===== config.mk =====
export PLATFORM = asap7
export DESIGN_NAME = memctrl_burst
export DESIGN_NICKNAME = d
export VERILOG_FILES = /design/src/rtl/memctrl_burst.sv
export SDC_FILE = /design/constraint.sdc
export NUM_CORES = 1
export LEC_CHECK = 0
export CORE_AREA = 1 1 18.5 27.3
export CORNER = WC
export CTS_CLUSTER_DIAMETER = 5
export DETAILED_ROUTE_END_ITERATION = 6
export DIE_AREA = 0 0 19.5 28.3
export DONT_BUFFER_PORTS = 1
export SYNTH_ARGS = -nofsm -noshare
export SYNTH_HDL_FRONTEND = slang
export SYNTH_SLANG_ARGS = --single-unit

===== constraint.sdc =====
# times in ps, capacitances in fF
create_clock -name clk -period 1280 [get_ports clk]
set_input_delay 64 -clock clk [delete_from_list [all_inputs] [get_ports clk]]
set_output_delay 64 -clock clk [all_outputs]
set_load 1 [all_outputs]

===== src/rtl/memctrl_burst.sv =====
// Byte-serial main-memory controller: arbitrates IF/MEM word requests (MEM wins) and
// replays them as single-byte RAM accesses, returning little-endian words with a done pulse.
module memctrl_burst #(
   parameter int ADDR_WIDTH = 32,
   parameter int MAX_BYTES  = 4,
   parameter int LEN_WIDTH  = $clog2(MAX_BYTES) + 1
) (
   input  logic                    clk,
   input  logic                    rst,
   input  logic                    if_req_in,
   input  logic [ADDR_WIDTH-1:0]   if_addr_in,
   input  logic                    if_flush_in,
   output logic                    if_done_o,
   output logic [8*MAX_BYTES-1:0]  if_data_o,
   input  logic                    mem_req_in,
   input  logic                    mem_we_in,
   input  logic [ADDR_WIDTH-1:0]   mem_addr_in,
   input  logic [LEN_WIDTH-1:0]    mem_len_in,
   input  logic [8*MAX_BYTES-1:0]  mem_data_in,
   output logic                    mem_done_o,
   output logic [8*MAX_BYTES-1:0]  mem_data_o,
   output logic                    busy_o,
   input  logic [7:0]              ram_din_i,
   output logic                    ram_we_o,
   output logic [ADDR_WIDTH-1:0]   ram_addr_o,
   output logic [7:0]              ram_dout_o
);

   localparam int DW = 8 * MAX_BYTES;
   localparam logic [LEN_WIDTH-1:0] LEN_MAX = LEN_WIDTH'(MAX_BYTES);
   localparam logic [LEN_WIDTH-1:0] LEN_ONE = LEN_WIDTH'(1);

   typedef enum logic [1:0] {ST_IDLE, ST_READ, ST_WRITE, ST_DONE} state_t;

   function automatic logic [LEN_WIDTH-1:0] clamp_len(input logic [LEN_WIDTH-1:0] len);
      logic [LEN_WIDTH-1:0] r;
      if (len == {LEN_WIDTH{1'b0}}) begin
         r = LEN_ONE;
      end else if (len > LEN_MAX) begin
         r = LEN_MAX;
      end else begin
         r = len;
      end
      return r;
   endfunction

   function automatic logic [7:0] get_byte(input logic [DW-1:0] d, input logic [LEN_WIDTH-1:0] idx);
      logic [DW-1:0] sh;
      sh = d >> {idx, 3'b000};
      return sh[7:0];
   endfunction

   state_t                  state_q, state_d;
   logic [LEN_WIDTH-1:0]    cnt_q, cnt_d;
   logic [LEN_WIDTH-1:0]    len_q, len_d;
   logic [ADDR_WIDTH-1:0]   base_q, base_d;
   logic                    we_q, we_d;
   logic                    is_if_q, is_if_d;
   logic [DW-1:0]           wdata_q, wdata_d;
   logic [DW-1:0]           rbuf_q, rbuf_d;
   logic [DW-1:0]           if_data_q, if_data_d;
   logic [DW-1:0]           mem_data_q, mem_data_d;
   logic                    if_done_q, if_done_d;
   logic                    mem_done_q, mem_done_d;
   logic                    busy_q, busy_d;
   logic                    ram_we_q, ram_we_d;
   logic [ADDR_WIDTH-1:0]   ram_addr_q, ram_addr_d;
   logic [7:0]              ram_dout_q, ram_dout_d;

   // Next-state, datapath and registered-output computation
   always_comb begin
      state_d    = state_q;
      cnt_d      = cnt_q;
      len_d      = len_q;
      base_d     = base_q;
      we_d       = we_q;
      is_if_d    = is_if_q;
      wdata_d    = wdata_q;
      rbuf_d     = rbuf_q;
      if_data_d  = if_data_q;
      mem_data_d = mem_data_q;
      if_done_d  = 1'b0;
      mem_done_d = 1'b0;
      ram_we_d   = 1'b0;
      ram_addr_d = {ADDR_WIDTH{1'b0}};
      ram_dout_d = 8'h00;

      case (state_q)
         ST_IDLE: begin
            if (mem_req_in) begin
               is_if_d = 1'b0;
               we_d    = mem_we_in;
               base_d  = mem_addr_in;
               len_d   = clamp_len(mem_len_in);
               wdata_d = mem_data_in;
               cnt_d   = {LEN_WIDTH{1'b0}};
               rbuf_d  = {DW{1'b0}};
               state_d = mem_we_in ? ST_WRITE : ST_READ;
            end else if (if_req_in) begin
               is_if_d = 1'b1;
               we_d    = 1'b0;
               base_d  = if_addr_in;
               len_d   = LEN_MAX;
               wdata_d = {DW{1'b0}};
               cnt_d   = {LEN_WIDTH{1'b0}};
               rbuf_d  = {DW{1'b0}};
               state_d = ST_READ;
            end else begin
               state_d = ST_IDLE;
            end
         end
         ST_READ: begin
            if (is_if_q && if_flush_in) begin
               state_d = ST_IDLE;
            end else begin
               // byte cnt-1 arrives one cycle after its address; buffer was zeroed at grant
               if (cnt_q != {LEN_WIDTH{1'b0}}) begin
                  rbuf_d = rbuf_q | (DW'(ram_din_i) << {cnt_q - LEN_ONE, 3'b000});
               end else begin
                  rbuf_d = rbuf_q;
               end
               if (cnt_q == len_q) begin
                  state_d = ST_DONE;
               end else begin
                  cnt_d = cnt_q + LEN_ONE;
               end
            end
         end
         ST_WRITE: begin
            if (cnt_q == len_q - LEN_ONE) begin
               state_d = ST_DONE;
            end else begin
               cnt_d = cnt_q + LEN_ONE;
            end
         end
         ST_DONE: begin
            state_d = ST_IDLE;
         end
         default: begin
            state_d = ST_IDLE;
         end
      endcase

      if (state_d == ST_DONE) begin
         if_done_d  = is_if_q;
         mem_done_d = !is_if_q;
         if (!we_q && is_if_q) begin
            if_data_d = rbuf_d;
         end else if (!we_q) begin
            mem_data_d = rbuf_d;
         end else begin
            mem_data_d = mem_data_q;
         end
      end else begin
         if_done_d = 1'b0;
      end

      // RAM port is registered, so it is decoded from next-cycle state and count
      if (state_d == ST_READ && cnt_d < len_d) begin
         ram_addr_d = base_d + ADDR_WIDTH'(cnt_d);
      end else if (state_d == ST_WRITE) begin
         ram_we_d   = 1'b1;
         ram_addr_d = base_d + ADDR_WIDTH'(cnt_d);
         ram_dout_d = get_byte(wdata_d, cnt_d);
      end else begin
         ram_we_d = 1'b0;
      end

      busy_d = (state_d != ST_IDLE);
   end

   // State and output registers with asynchronous clear
   always_ff @(posedge clk or posedge rst) begin
      if (rst) begin
         state_q    <= ST_IDLE;
         cnt_q      <= {LEN_WIDTH{1'b0}};
         len_q      <= {LEN_WIDTH{1'b0}};
         base_q     <= {ADDR_WIDTH{1'b0}};
         we_q       <= 1'b0;
         is_if_q    <= 1'b0;
         wdata_q    <= {DW{1'b0}};
         rbuf_q     <= {DW{1'b0}};
         if_data_q  <= {DW{1'b0}};
         mem_data_q <= {DW{1'b0}};
         if_done_q  <= 1'b0;
         mem_done_q <= 1'b0;
         busy_q     <= 1'b0;
         ram_we_q   <= 1'b0;
         ram_addr_q <= {ADDR_WIDTH{1'b0}};
         ram_dout_q <= 8'h00;
      end else begin
         state_q    <= state_d;
         cnt_q      <= cnt_d;
         len_q      <= len_d;
         base_q     <= base_d;
         we_q       <= we_d;
         is_if_q    <= is_if_d;
         wdata_q    <= wdata_d;
         rbuf_q     <= rbuf_d;
         if_data_q  <= if_data_d;
         mem_data_q <= mem_data_d;
         if_done_q  <= if_done_d;
         mem_done_q <= mem_done_d;
         busy_q     <= busy_d;
         ram_we_q   <= ram_we_d;
         ram_addr_q <= ram_addr_d;
         ram_dout_q <= ram_dout_d;
      end
   end

   assign if_done_o  = if_done_q;
   assign if_data_o  = if_data_q;
   assign mem_done_o = mem_done_q;
   assign mem_data_o = mem_data_q;
   assign busy_o     = busy_q;
   assign ram_we_o   = ram_we_q;
   assign ram_addr_o = ram_addr_q;
   assign ram_dout_o = ram_dout_q;

endmodule


==> summary.txt, run 1 <==
Timing
  • Final Critical Period: 1069 ps
  • Least-Margin Pin Slew: 245.9 ps
  • Max Clock Skew: 16.98 ps
  • Max Slew Vio Count: 0
  • Setup Viol. Count Final: 0
  • RSZ-0062 raised after global routing: false
  • Period utilization: 0.8351
  • Setup_tns: 0 ps
  • Rel. slew slack: 0.2316
  • Final-report hold violation count: 0
  • Fmax: 935.5 MHz

Drt
  • DRC viols: 0
  • Via count: about 11000
  • Final ANT Viol Nets: 0
  • Drt first-iter violations: 350
  • Vias per cell: between 6 and 7
  • Drt first pass iters: 4
  • Wire per inst: 2.373 um
  • Final wirelength: approximately 3.9 mm

Clocking
  • CTS max path bufs: 3
  • Cts hold-fix bufs: 224
  • Postcts setup bufs: 0
  • CTS Buf Count: 27
  • Clock slew at reported path FFs: 19 ps
  • CTS sink count: 214
  • H-tree levels: 1
  • CTS root buf: BUFx8
  • Worst-Skew Late Latency: between 100 and 150 ps
  • CTS tree: built

Place
  • Final HPWL DP: 2.629 mm
  • GPL Wtd Cong: between 0.5 and 0.6
  • I/O Buffers: 0

Die
  • Core Box Area: 456.8 sq um
  • Starting Density: 0.3446
  • Row count: 97
  • Top Ports: 221
  • Die H: 28.30 um
  • Overall die area: 551.9 sq um
  • DIE WIDTH: 19.50 um

Yosys
  • Syn Area/Cell: approximately 0.14 sq um
  • Register area share after synthesis: 0.5153
  • Yosys cell types: 44
  • Top area cells in the synthesized netlist: DFFASRHQNx1 (52%), BUFx2 (6.3%), OA21x2 (5.8%)
  • Post-synth top area share: 0.5153
  • Ys flop type: DFFASRHQNx1
  • Synth Cell Area: 157.4 sq um
  • Syn Inst Count: about 1100
  • Asr flop ratio synth: 1.000
  • Synthesis-stage register bit count: 214
  • Yosys warns: 1
  • Post-synth top area cell: DFFASRHQNx1

Global route
  • GRT Total Usage: 0.08214
  • Largest net degree at the start of global routing: 69
  • Congestion Overflow GR: 0
  • Vias in the first global route: 10169
  • First-pass GRT wire length: 5.768 mm
  • Grt M4 use: 0.03307
  • M2 usage: 0.1700
  • GRT busiest layer: M3
  • M3 Resource Use GR: 0.1765

Cells and area
  • # diodes: 0
  • Synthesis-to-layout area growth: 20.44%
  • Share of layout cells above drive strength 1: 0.3695
  • Nets: 1524
  • Final core occ: 0.4151

Critical path
  • Slowest Stage Delay on Critical Path: 139 ps
  • Worst Setup Start Kind: register
  • CP required: 1381 ps
  • Crit-path slowest cell: DFFASRHQNx1
  • Reg2reg setup slack: 211 ps
  • Crit Path Max Fanout: 32
  • Most used cell, CP: AND2x2
  • Crit Path Class: register to register
  • CP cell instances: INVx1 -> AND2x2 -> AND2x2 -> AOI22x1 -> OR3x1 -> AND3x1 -> FAx1 -> INVx1 -> FAx1 -> AND4x1 -> AND4x1 -> AND3x1 -> XOR2x2 -> AND2x2
  • Nature of the critical path endpoint: register
  • CP arrival: 1170 ps

Pwr
  • Switching Share: 0.3514
  • Internal power: between 500 and 600 uW
  • Peak VDD IR: 1.381 mV
  • NetSw: 318.8 uW
  • PwrDens: 4784 mW/mm^2
  • Clock power frac: 0.232
  • Pleak: 1.706 uW
  • Combinational power share: 0.466
  • Seq pwr share: 0.302

Run status
  • Run status: complete, no violations

Min path
  • Hold WC Path Type: input pin to register

Run
  • Max cap viols: 0
placed cells by master, fill, tap and decap left out, types with 24 or more instances in the layout:
| cell type | synthesis | layout |
|---|---|---|
| BUFx2 | 135 | 234 |
| DFFASRHQNx1 | 214 | 214 |
| TIEHIx1 | 1 | 214 |
| INVx1 | 202 | 201 |
| OA21x2 | 89 | 89 |
| AO21x1 | 76 | 76 |
| AO32x1 | 63 | 63 |
| AND3x1 | 38 | 38 |
| OR2x2 | 36 | 36 |
| AND2x2 | 34 | 34 |
| BUFx16f | 0 | 24 |
path summary, 6_finish.rpt:
check | startpoint | end | cells past startpoint
setup / recovery | state_q[0] | ram_addr_o[31] | 14
hold / removal | mem_addr_in[1] | base_q[1] | 4
setup reg to reg | state_q[0] | ram_addr_o[31] | 14
hold reg to reg | len_q[2] | len_q[2] | 1
max in group asynchronous | rst | mem_data_o[12] | 5
min in group asynchronous | rst | ram_addr_o[2] | 4
worst max-delay path, delay by kind of cell, from the launching register on:
kind                       cells  cell delay (ps)
buffers and inverters          2               81
adders and majority gates      2              176
DFF                            1              139
AOI/OAI and AO/OA              1               28
and+or+nand+nor                8              570
xor gates and xnor gates       1               35
layer usage:
layer	routed length [um]	part of all wire
M7	0	0
M5	139	0.036
M3	1967	0.51
M6	0	0
M2	1296	0.34
M4	448	0.12
power by group through the flow:
stage / clock (uW) / combinational (uW) / sequential [uW]
6_report: 210 / 423 / 274
5_1_grt: 219 / 446 / 278
4_1_cts: 212 / 424 / 274
3_5_place_dp: 0 / 383 / 277
3_3_place_gp: 0 / 380 / 276
2_1_floorplan: 0 / 400 / 272
flip-flops by register name, indices dropped and copies added, names as in the netlist, 2 cells and up:
register / flops
ram_dout_o: 8
wdata_q: 32
state_q: 2
rbuf_q: 32
ram_addr_o: 32
mem_data_o: 32
base_q: 32
if_data_o: 32
len_q: 3
cnt_q: 3
per-stage QoR:
| stage | cells | hold slack (ps) | power [uW] | worst slack, ps | instance area [sq um] |
|---|---|---|---|---|---|
| 3_3_place_gp | 1346 | 82.96 | 655.9 | 222.2 | 160.4 |
| 4_1_cts | 1619 | 0.6446 | 910.6 | 204.5 | 189.3 |
| 3_5_place_dp | 1346 | 83.53 | 659.5 | 209.7 | 160.4 |
| 2_1_floorplan | 1305 | 87.45 | 671.4 | 180.7 | 166.8 |
| 6_report | 1623 | 4.789 | 907.2 | 211.0 | 189.6 |
| 5_1_grt | 1623 | 0.04567 | 942.1 | 162.5 | 189.6 |
synthesized netlist by cell type, types with 4 or more instances:
cell         number
AND2x2           34
AND3x1           38
AND4x1           13
AND5x1            4
AO21x1           76
AO32x1           63
AO33x2            8
AOI21x1           6
BUFx2           135
BUFx3            16
BUFx4f            7
BUFx6f            7
DFFASRHQNx1     214
INVx1           202
NAND2x1          18
NAND3x1           7
NOR2x1           23
OA211x2          14
OA21x2           89
OA222x2           7
OA22x2           20
OR2x2            36
OR3x1            10
XNOR2x2           7
XOR2x2           14
layout make-up:
type,instances,area (sq um)
clock buffers,33,9.419
clock inverters,16,3.062
fillers,2104,267.2
inverters,204,9.040
multi-input cells,508,54.19
flip-flops and latches,214,81.12
well taps,194,5.657
tie cells,214,9.360
repair buffers,240,17.76
cells by family (layout without fill, tap and decap cells):
logic type	count (synthesis)	in the layout	share of synthesized area
xor gates and xnor gates	21	21	0.02139
DFF	214	214	0.5153
and+or+nand+nor	190	190	0.1122
AOI/OAI and AO/OA	295	295	0.2080
other	1	214	0.0002778
buffers and inverters	369	493	0.1402
adders and majority gates	2	2	0.002593
Note: power is estimated with default switching activity, not from simulation.
==> run 2: changes to the inputs <==
Clock period 1280 ps to 930 ps, I/O delays scaled along.
==> run 2 against run 1 <==
  * Utilization is 1.6 points higher
  * Register-to-register slack worse by 180 ps
  * Worst hold slack about the same
  * Sequential power increased by 37%
  * Count of clock-buffer cells in the layout grew 1
  * Clock skew down 0.18 ps
  * Fmax rose by 19%
  * Critical path type unchanged
  * Critical endpoint unchanged
  * Largest cell class unchanged
==> summary.txt, run 2 (synthesized netlist as in run 1, its figures left out) <==
Timing
  • Setup Viol. Count Final: 0 (unchanged)
  • RSZ-0062 raised after global routing: false
  • Rel. slew slack: 0.2137 (-0.01789)
  • Max Clock Skew: 16.80 ps (-0.1789 ps)
  • Final-report hold violation count: 0 (unchanged)
  • Fmax: 1112 MHz (+19%)
  • Period utilization: 0.9672 (+0.1321)
  • Least-Margin Pin Slew: 251.6 ps (+5.723 ps)
  • Final worst slack: 30.48 ps (-180.6 ps)
  • Max Slew Vio Count: 0 (unchanged)
  • Final Critical Period: 899.5 ps (-169.4 ps)

Cells and area
  • Nets: 1621 (+6.4%)
  • Most common cell after layout, fill and taps aside: BUFx2
  • # diodes: 0 (unchanged)
  • Post-route insts no fill: 1719 (+5.9%)
  • Final core occ: 0.4308 (+0.01574)
  • Share of layout cells above drive strength 1: 0.4118 (+0.04231)
  • Commonest non-fill, non-tap cells in the layout: BUFx2 (327), DFFASRHQNx1 (214), TIEHIx1 (214)
  • Synthesis-to-layout area growth: 25.00%

Drt
  • Final ANT Viol Nets: 0 (unchanged)
  • Drt first-iter violations: 364 (+4.0%)
  • Vias per cell: 6.678 (-1.3%)
  • Final wirelength: 4.042 mm (+4.9%)
  • Via count: 11480 (+4.6%)
  • DRC viols: 0 (unchanged)
  • Drt first pass iters: 4 (unchanged)
  • Wire per inst: 2.351 um (-0.93%)

Critical path
  • Slowest Stage Delay on Critical Path: 99 ps (-40 ps)
  • Nature of the critical path endpoint: register
  • Crit Path Class: register to register
  • Crit Path Max Fanout: 6 (-81%)
  • Worst Setup Start Kind: register
  • CP required: 1025 ps (-356 ps)
  • CP arrival: 995 ps (-175 ps)
  • CP cell instances: BUFx6f -> XOR2x2 -> OR4x1 -> OA211x2 -> AO21x1 -> OR2x2 -> AND3x1 -> FAx1 -> INVx1 -> FAx1 -> AND4x2 -> AND4x2 -> AND3x1 -> XOR2x2 -> AND2x2
  • Delay-heaviest family, CP: simple AND/OR/NAND/NOR gates
  • Crit-path slowest cell: DFFASRHQNx1
  • Bufs and invs on worst path: 2 (unchanged)

Clocking
  • Worst-Skew Late Latency: 140 ps (+2 ps)
  • CTS max path bufs: 3 (unchanged)
  • CTS root buf: BUFx8
  • CTS Buf Count: 29 (+7.4%)
  • Clock slew at reported path FFs: 18 ps (about the same)
  • CTS sink count: 214 (unchanged)
  • CTS tree: built
  • H-tree levels: 1 (unchanged)

Pwr
  • Pleak: 1.810 uW (+6.1%)
  • Seq pwr share: 0.291 (-0.011)
  • NetSw: 452.5 uW (+42%)
  • Internal power: 836.3 uW (+43%)
  • Combinational power share: 0.486 (+0.020)
  • Peak VDD IR: 1.671 mV (+21%)
  • PwrDens: 6558 mW/mm^2 (+37%)
  • Total Power: 1291 uW (+42%)
  • Switching Share: 0.3506 (-0.0008132)
  • Clock power frac: 0.223 (-0.009)

Place
  • GPL Wtd Cong: 0.5608 (+1.1%)
  • Worst setup slack after placement: -10.65 ps (-220.3 ps)
  • I/O Buffers: 0 (unchanged)
  • Placed Instances: 1351 (+0.37%)
  • Final HPWL DP: 2.623 mm (-0.22%)

Die
  • Die H: 28.30 um (unchanged)
  • Core Box Area: 456.8 sq um (unchanged)
  • Overall die area: 551.9 sq um (unchanged)
  • Top Ports: 221 (unchanged)
  • DIE WIDTH: 19.50 um (unchanged)
  • Starting Density: 0.3446 (unchanged)
  • Row count: 97 (unchanged)

Global route
  • First-pass GRT wire length: 6.034 mm (+4.6%)
  • GRT Total Usage: 0.08633 (+0.004186)
  • Congestion Overflow GR: 0 (unchanged)
  • Vias in the first global route: 10642 (+4.7%)
  • Largest net degree at the start of global routing: 87 (+26%)

Run status
  • Run status: complete, no violations

Run
  • Max cap viols: 0 (unchanged)

Min path
  • Hold WC Path Type: input pin to register
-- run 2: changes by cell type in the layout (fill, tap and decap cells not counted), moves of 2 or more --
cell | previous run | this run
BUFx2 | 234 | 327
INVx5 | 4 | 1
INVx4 | 2 | 6
BUFx6f | 0 | 5
BUFx16f | 24 | 26
BUFx10 | 5 | 2
AND4x2 | 1 | 3
BUFx5 | 3 | 1
AND4x1 | 13 | 11
-- run 2: what timing repair did --
item | in CTS | in global routing
endpoints found under the hold margin | 293 | 23
pin swaps | 1 | 0
hold buffers | 283 | 27
setup buffers | 3 | 5
setup endpoints to repair | 3 | 3
-- run 2: layer usage --
| layer | wire length (um) | global-route usage | part of all wire | vias up |
|---|---|---|---|---|
| M7 | 0 | 0 | 0 | - |
| M6 | 0 | 0 | 0 | 0 |
| M5 | 171 | 0.02578 | 0.042 | 2 |
| M4 | 424 | 0.02914 | 0.10 | 166 |
| M3 | 2077 | 0.1881 | 0.51 | 799 |
| M2 | 1369 | 0.1773 | 0.34 | 6363 |
| M1 | - | - | - | 4150 |
-- run 2: worst reg2reg max path: stages (launching register included) --
cell and delay [ps]:
DFFASRHQNx1 99, BUFx6f 42, XOR2x2 45, OR4x1 66
OA211x2 62, AO21x1 36, OR2x2 37, AND3x1 35
FAx1 55, INVx1 37, FAx1 69, AND4x2 87
AND4x2 77, AND3x1 48, XOR2x2 35, AND2x2 28
-- run 2: cell type report --
cell class / instances / area, sq um
Multi-Input combinational cell: 508 / 54.28
Tap cell: 194 / 5.657
Clock buffer: 34 / 9.594
Tie cell: 214 / 9.360
Inverter: 204 / 9.083
Sequential cell: 214 / 81.12
Fill cell: 2086 / 260.0
Clock inverter: 16 / 2.726
Timing Repair Buffer: 335 / 24.98
-- run 2: final timing paths --
path,startpoint,endpoint,slack [ps],cells after the start
setup / recovery,cnt_q[0],ram_addr_o[31],30,15
setup reg to reg,cnt_q[0],ram_addr_o[31],30,15
hold / removal,mem_req_in,we_q,5,4
hold reg to reg,rbuf_q[17],rbuf_q[17],104,2
max in group asynchronous,rst,base_q[27],803,5
min in group asynchronous,rst,mem_data_o[5],22,5
-- run 2: power by group through the flow --
stage	combinational [uW]	sequential (uW)	clock, uW
final	627	376	288
after floorplan	552	373	0
after detailed placement	531	380	0
after CTS	617	377	291
after global placement	528	380	0
after global routing	659	380	300
-- run 2: through the flow --
step / TNS [ps] / hold WS (ps) / instance area (sq um)
finish: 0 / 4.741 / 196.8
global route: 0 / 0.1815 / 196.8
CTS: 0 / -26.79 / 194.2
detailed placement: -10.65 / 65.91 / 160.9
global placement: 0 / 65.68 / 160.9
floorplan: 0 / 69.95 / 166.9
==> run 3: changes to the inputs <==
Clock period 930 ps to 1127 ps, I/O delays scaled along.
==> run 3 against run 2 <==
  * Critical endpoint unchanged
  * Combinational power down 19%
  * Non-clock buffer count down 38
  * Final cell count down 2.1%
  * Critical path type unchanged
  * Power down 18%
  * Worst hold slack better by 3.5 ps
  * Die area unchanged
  * Fmax down 8.4%
  * Critical path depth unchanged
  * Via count down 1.3%
  * Count of clock-buffer cells in the layout down 2
==> summary.txt, run 3 (synthesized netlist as in run 1, its figures left out) <==
Cells and area
  • # diodes: 0 (unchanged)
  • Post-route insts no fill: 1683 (-2.1%)
  • Nets: 1583 (-2.3%)
  • Commonest non-fill, non-tap cells in the layout: BUFx2 (294), DFFASRHQNx1 (214), TIEHIx1 (214)
  • Synthesis-to-layout area growth: 24.13%
  • Most common cell after layout, fill and taps aside: BUFx2
  • Final core occ: 0.4278 (-0.003000)
  • Share of layout cells above drive strength 1: 0.3949 (-0.01691)

Die
  • Row count: 97 (unchanged)
  • Core Box Area: 456.8 sq um (unchanged)
  • Overall die area: 551.9 sq um (unchanged)
  • Die H: 28.30 um (unchanged)
  • Top Ports: 221 (unchanged)
  • Starting Density: 0.3446 (unchanged)
  • DIE WIDTH: 19.50 um (unchanged)

Pwr
  • Switching Share: 0.3566 (+0.006030)
  • Peak VDD IR: 1.616 mV (-3.3%)
  • NetSw: 379.1 uW (-16%)
  • Clock power frac: 0.233 (+0.010)
  • Internal power: 682.1 uW (-18%)
  • Combinational power share: 0.475 (-0.011)
  • Seq pwr share: 0.292 (about the same)
  • PwrDens: 5439 mW/mm^2 (-17%)
  • Total Power: 1063 uW (-18%)
  • Pleak: 1.771 uW (-2.1%)

Drt
  • Drt first-iter violations: 293 (-20%)
  • Via count: 11330 (-1.3%)
  • Final wirelength: 4.005 mm (-0.92%)
  • Final ANT Viol Nets: 0 (unchanged)
  • Drt first pass iters: 4 (unchanged)
  • DRC viols: 0 (unchanged)
  • Wire per inst: 2.380 um (+1.2%)
  • Vias per cell: 6.732 (+0.80%)

Clocking
  • Worst-Skew Late Latency: 142 ps (+2 ps)
  • Clock slew at reported path FFs: 19 ps (about the same)
  • H-tree levels: 1 (unchanged)
  • CTS max path bufs: 3 (unchanged)
  • CTS sink count: 214 (unchanged)
  • CTS tree: built
  • CTS root buf: BUFx8
  • CTS Buf Count: 29 (unchanged)

Timing
  • Rel. slew slack: 0.08822 (-0.1255)
  • Setup Viol. Count Final: 0 (unchanged)
  • Setup_tns: 0 ps (unchanged)
  • RSZ-0062 raised after global routing: false
  • Max Clock Skew: 16.05 ps (-0.7470 ps)
  • WHS: 8.232 ps (+3.491 ps)
  • Least-Margin Pin Slew: 291.8 ps (+40.15 ps)
  • Max Slew Vio Count: 0 (unchanged)
  • Final-report hold violation count: 0 (unchanged)
  • Fmax: 1018 MHz (-8.4%)
  • Period utilization: 0.8714 (-0.09583)
  • Final Critical Period: 982.1 ps (+82.55 ps)

Critical path
  • CP arrival: 1089 ps (+95 ps)
  • Slowest Stage Delay on Critical Path: 136 ps (+37 ps)
  • Worst Setup Start Kind: register
  • Most used cell, CP: AND2x2
  • Reg2reg setup slack: 145 ps (+114 ps)
  • Crit Path Max Fanout: 32 (+26)
  • Crit-path slowest cell: DFFASRHQNx1
  • CP cell instances: INVx1 -> AND2x2 -> AND2x2 -> AOI22x1 -> OR2x2 -> NAND2x1 -> NAND2x1 -> FAx1 -> INVx1 -> FAx1 -> AND4x1 -> AND4x1 -> AND3x1 -> XOR2x2 -> AND2x2
  • Nature of the critical path endpoint: register
  • CP required: 1234 ps (+209 ps)
  • Crit Path Class: register to register

Run
  • Max cap viols: 0 (unchanged)

Global route
  • Congestion Overflow GR: 0 (unchanged)
  • Largest net degree at the start of global routing: 70 (-20%)
  • First-pass GRT wire length: 6.109 mm (+1.2%)
  • GRT Total Usage: 0.08693 (+0.0005957)
  • Vias in the first global route: 10846 (+1.9%)

Min path
  • Hold WC Path Type: input pin to register

Place
  • GPL Wtd Cong: 0.5668 (+1.1%)
  • Final HPWL DP: 2.654 mm (+1.2%)
  • Placed Instances: 1349 (-0.15%)
  • I/O Buffers: 0 (unchanged)

Run status
  • Run status: complete, no violations
run 3: changes by cell type in the layout (fill, tap and decap cells not counted), sizes merged:
cell,delta
BUF,-40
CKINVDC,+7
INV,-3
run 3: timing repair:
item	in CTS	in global routing
setup buffers	0	0
endpoints found under the hold margin	262	1
hold buffers	281	1
run 3: path summary, 6_finish.rpt:
kind | startpoint | endpoint | cells after the start
setup / recovery | state_q[0] | ram_addr_o[31] | 15
hold / removal | if_addr_in[8] | base_q[8] | 3
setup reg to reg | state_q[0] | ram_addr_o[31] | 15
hold reg to reg | rbuf_q[4] | rbuf_q[4] | 2
max in group asynchronous | rst | rbuf_q[20] | 6
min in group asynchronous | rst | if_data_o[3] | 5
run 3: worst max-delay path: cells and delay by family (launching register included):
family | cells | cell delay [ps]
simple gates | 9 | 533
fa+ha+maj | 2 | 137
flops | 1 | 136
buf+inv | 2 | 74
xor+xnor | 1 | 35
compound gates | 1 | 28
run 3: cell type report:
class	count	area, sq um
fill	2160	261.4
clock buffer	32	9.185
multi-input combinational	508	54.19
tap	194	5.657
clock inverter	20	4.972
inverter	204	9.040
timing repair buffer	297	21.90
tie	214	9.360
sequential	214	81.12
run 3: power by group through the flow:
stage	clock [uW]	sequential [uW]	combinational, uW
2_1_floorplan	0	309	454
3_3_place_gp	0	312	436
3_5_place_dp	0	313	438
4_1_cts	250	310	506
5_1_grt	258	314	533
6_report	248	310	505
run 3: per-layer routing:
metal	track usage	share of wire	wire (um)
M2	0.1769	0.33	1325
M6	0	0	0
M3	0.1926	0.52	2085
M4	0.03061	0.11	452
M7	0	0	0
M5	0.02218	0.035	142
run 3: stage by stage:
step / instance area, sq um / setup slack, ps
after floorplan: 166.8 / 35.38
final: 195.4 / 144.9
after CTS: 195.4 / 142.6
after detailed placement: 160.6 / 149.2
after global placement: 160.6 / 151.8
after global routing: 195.4 / 96.68
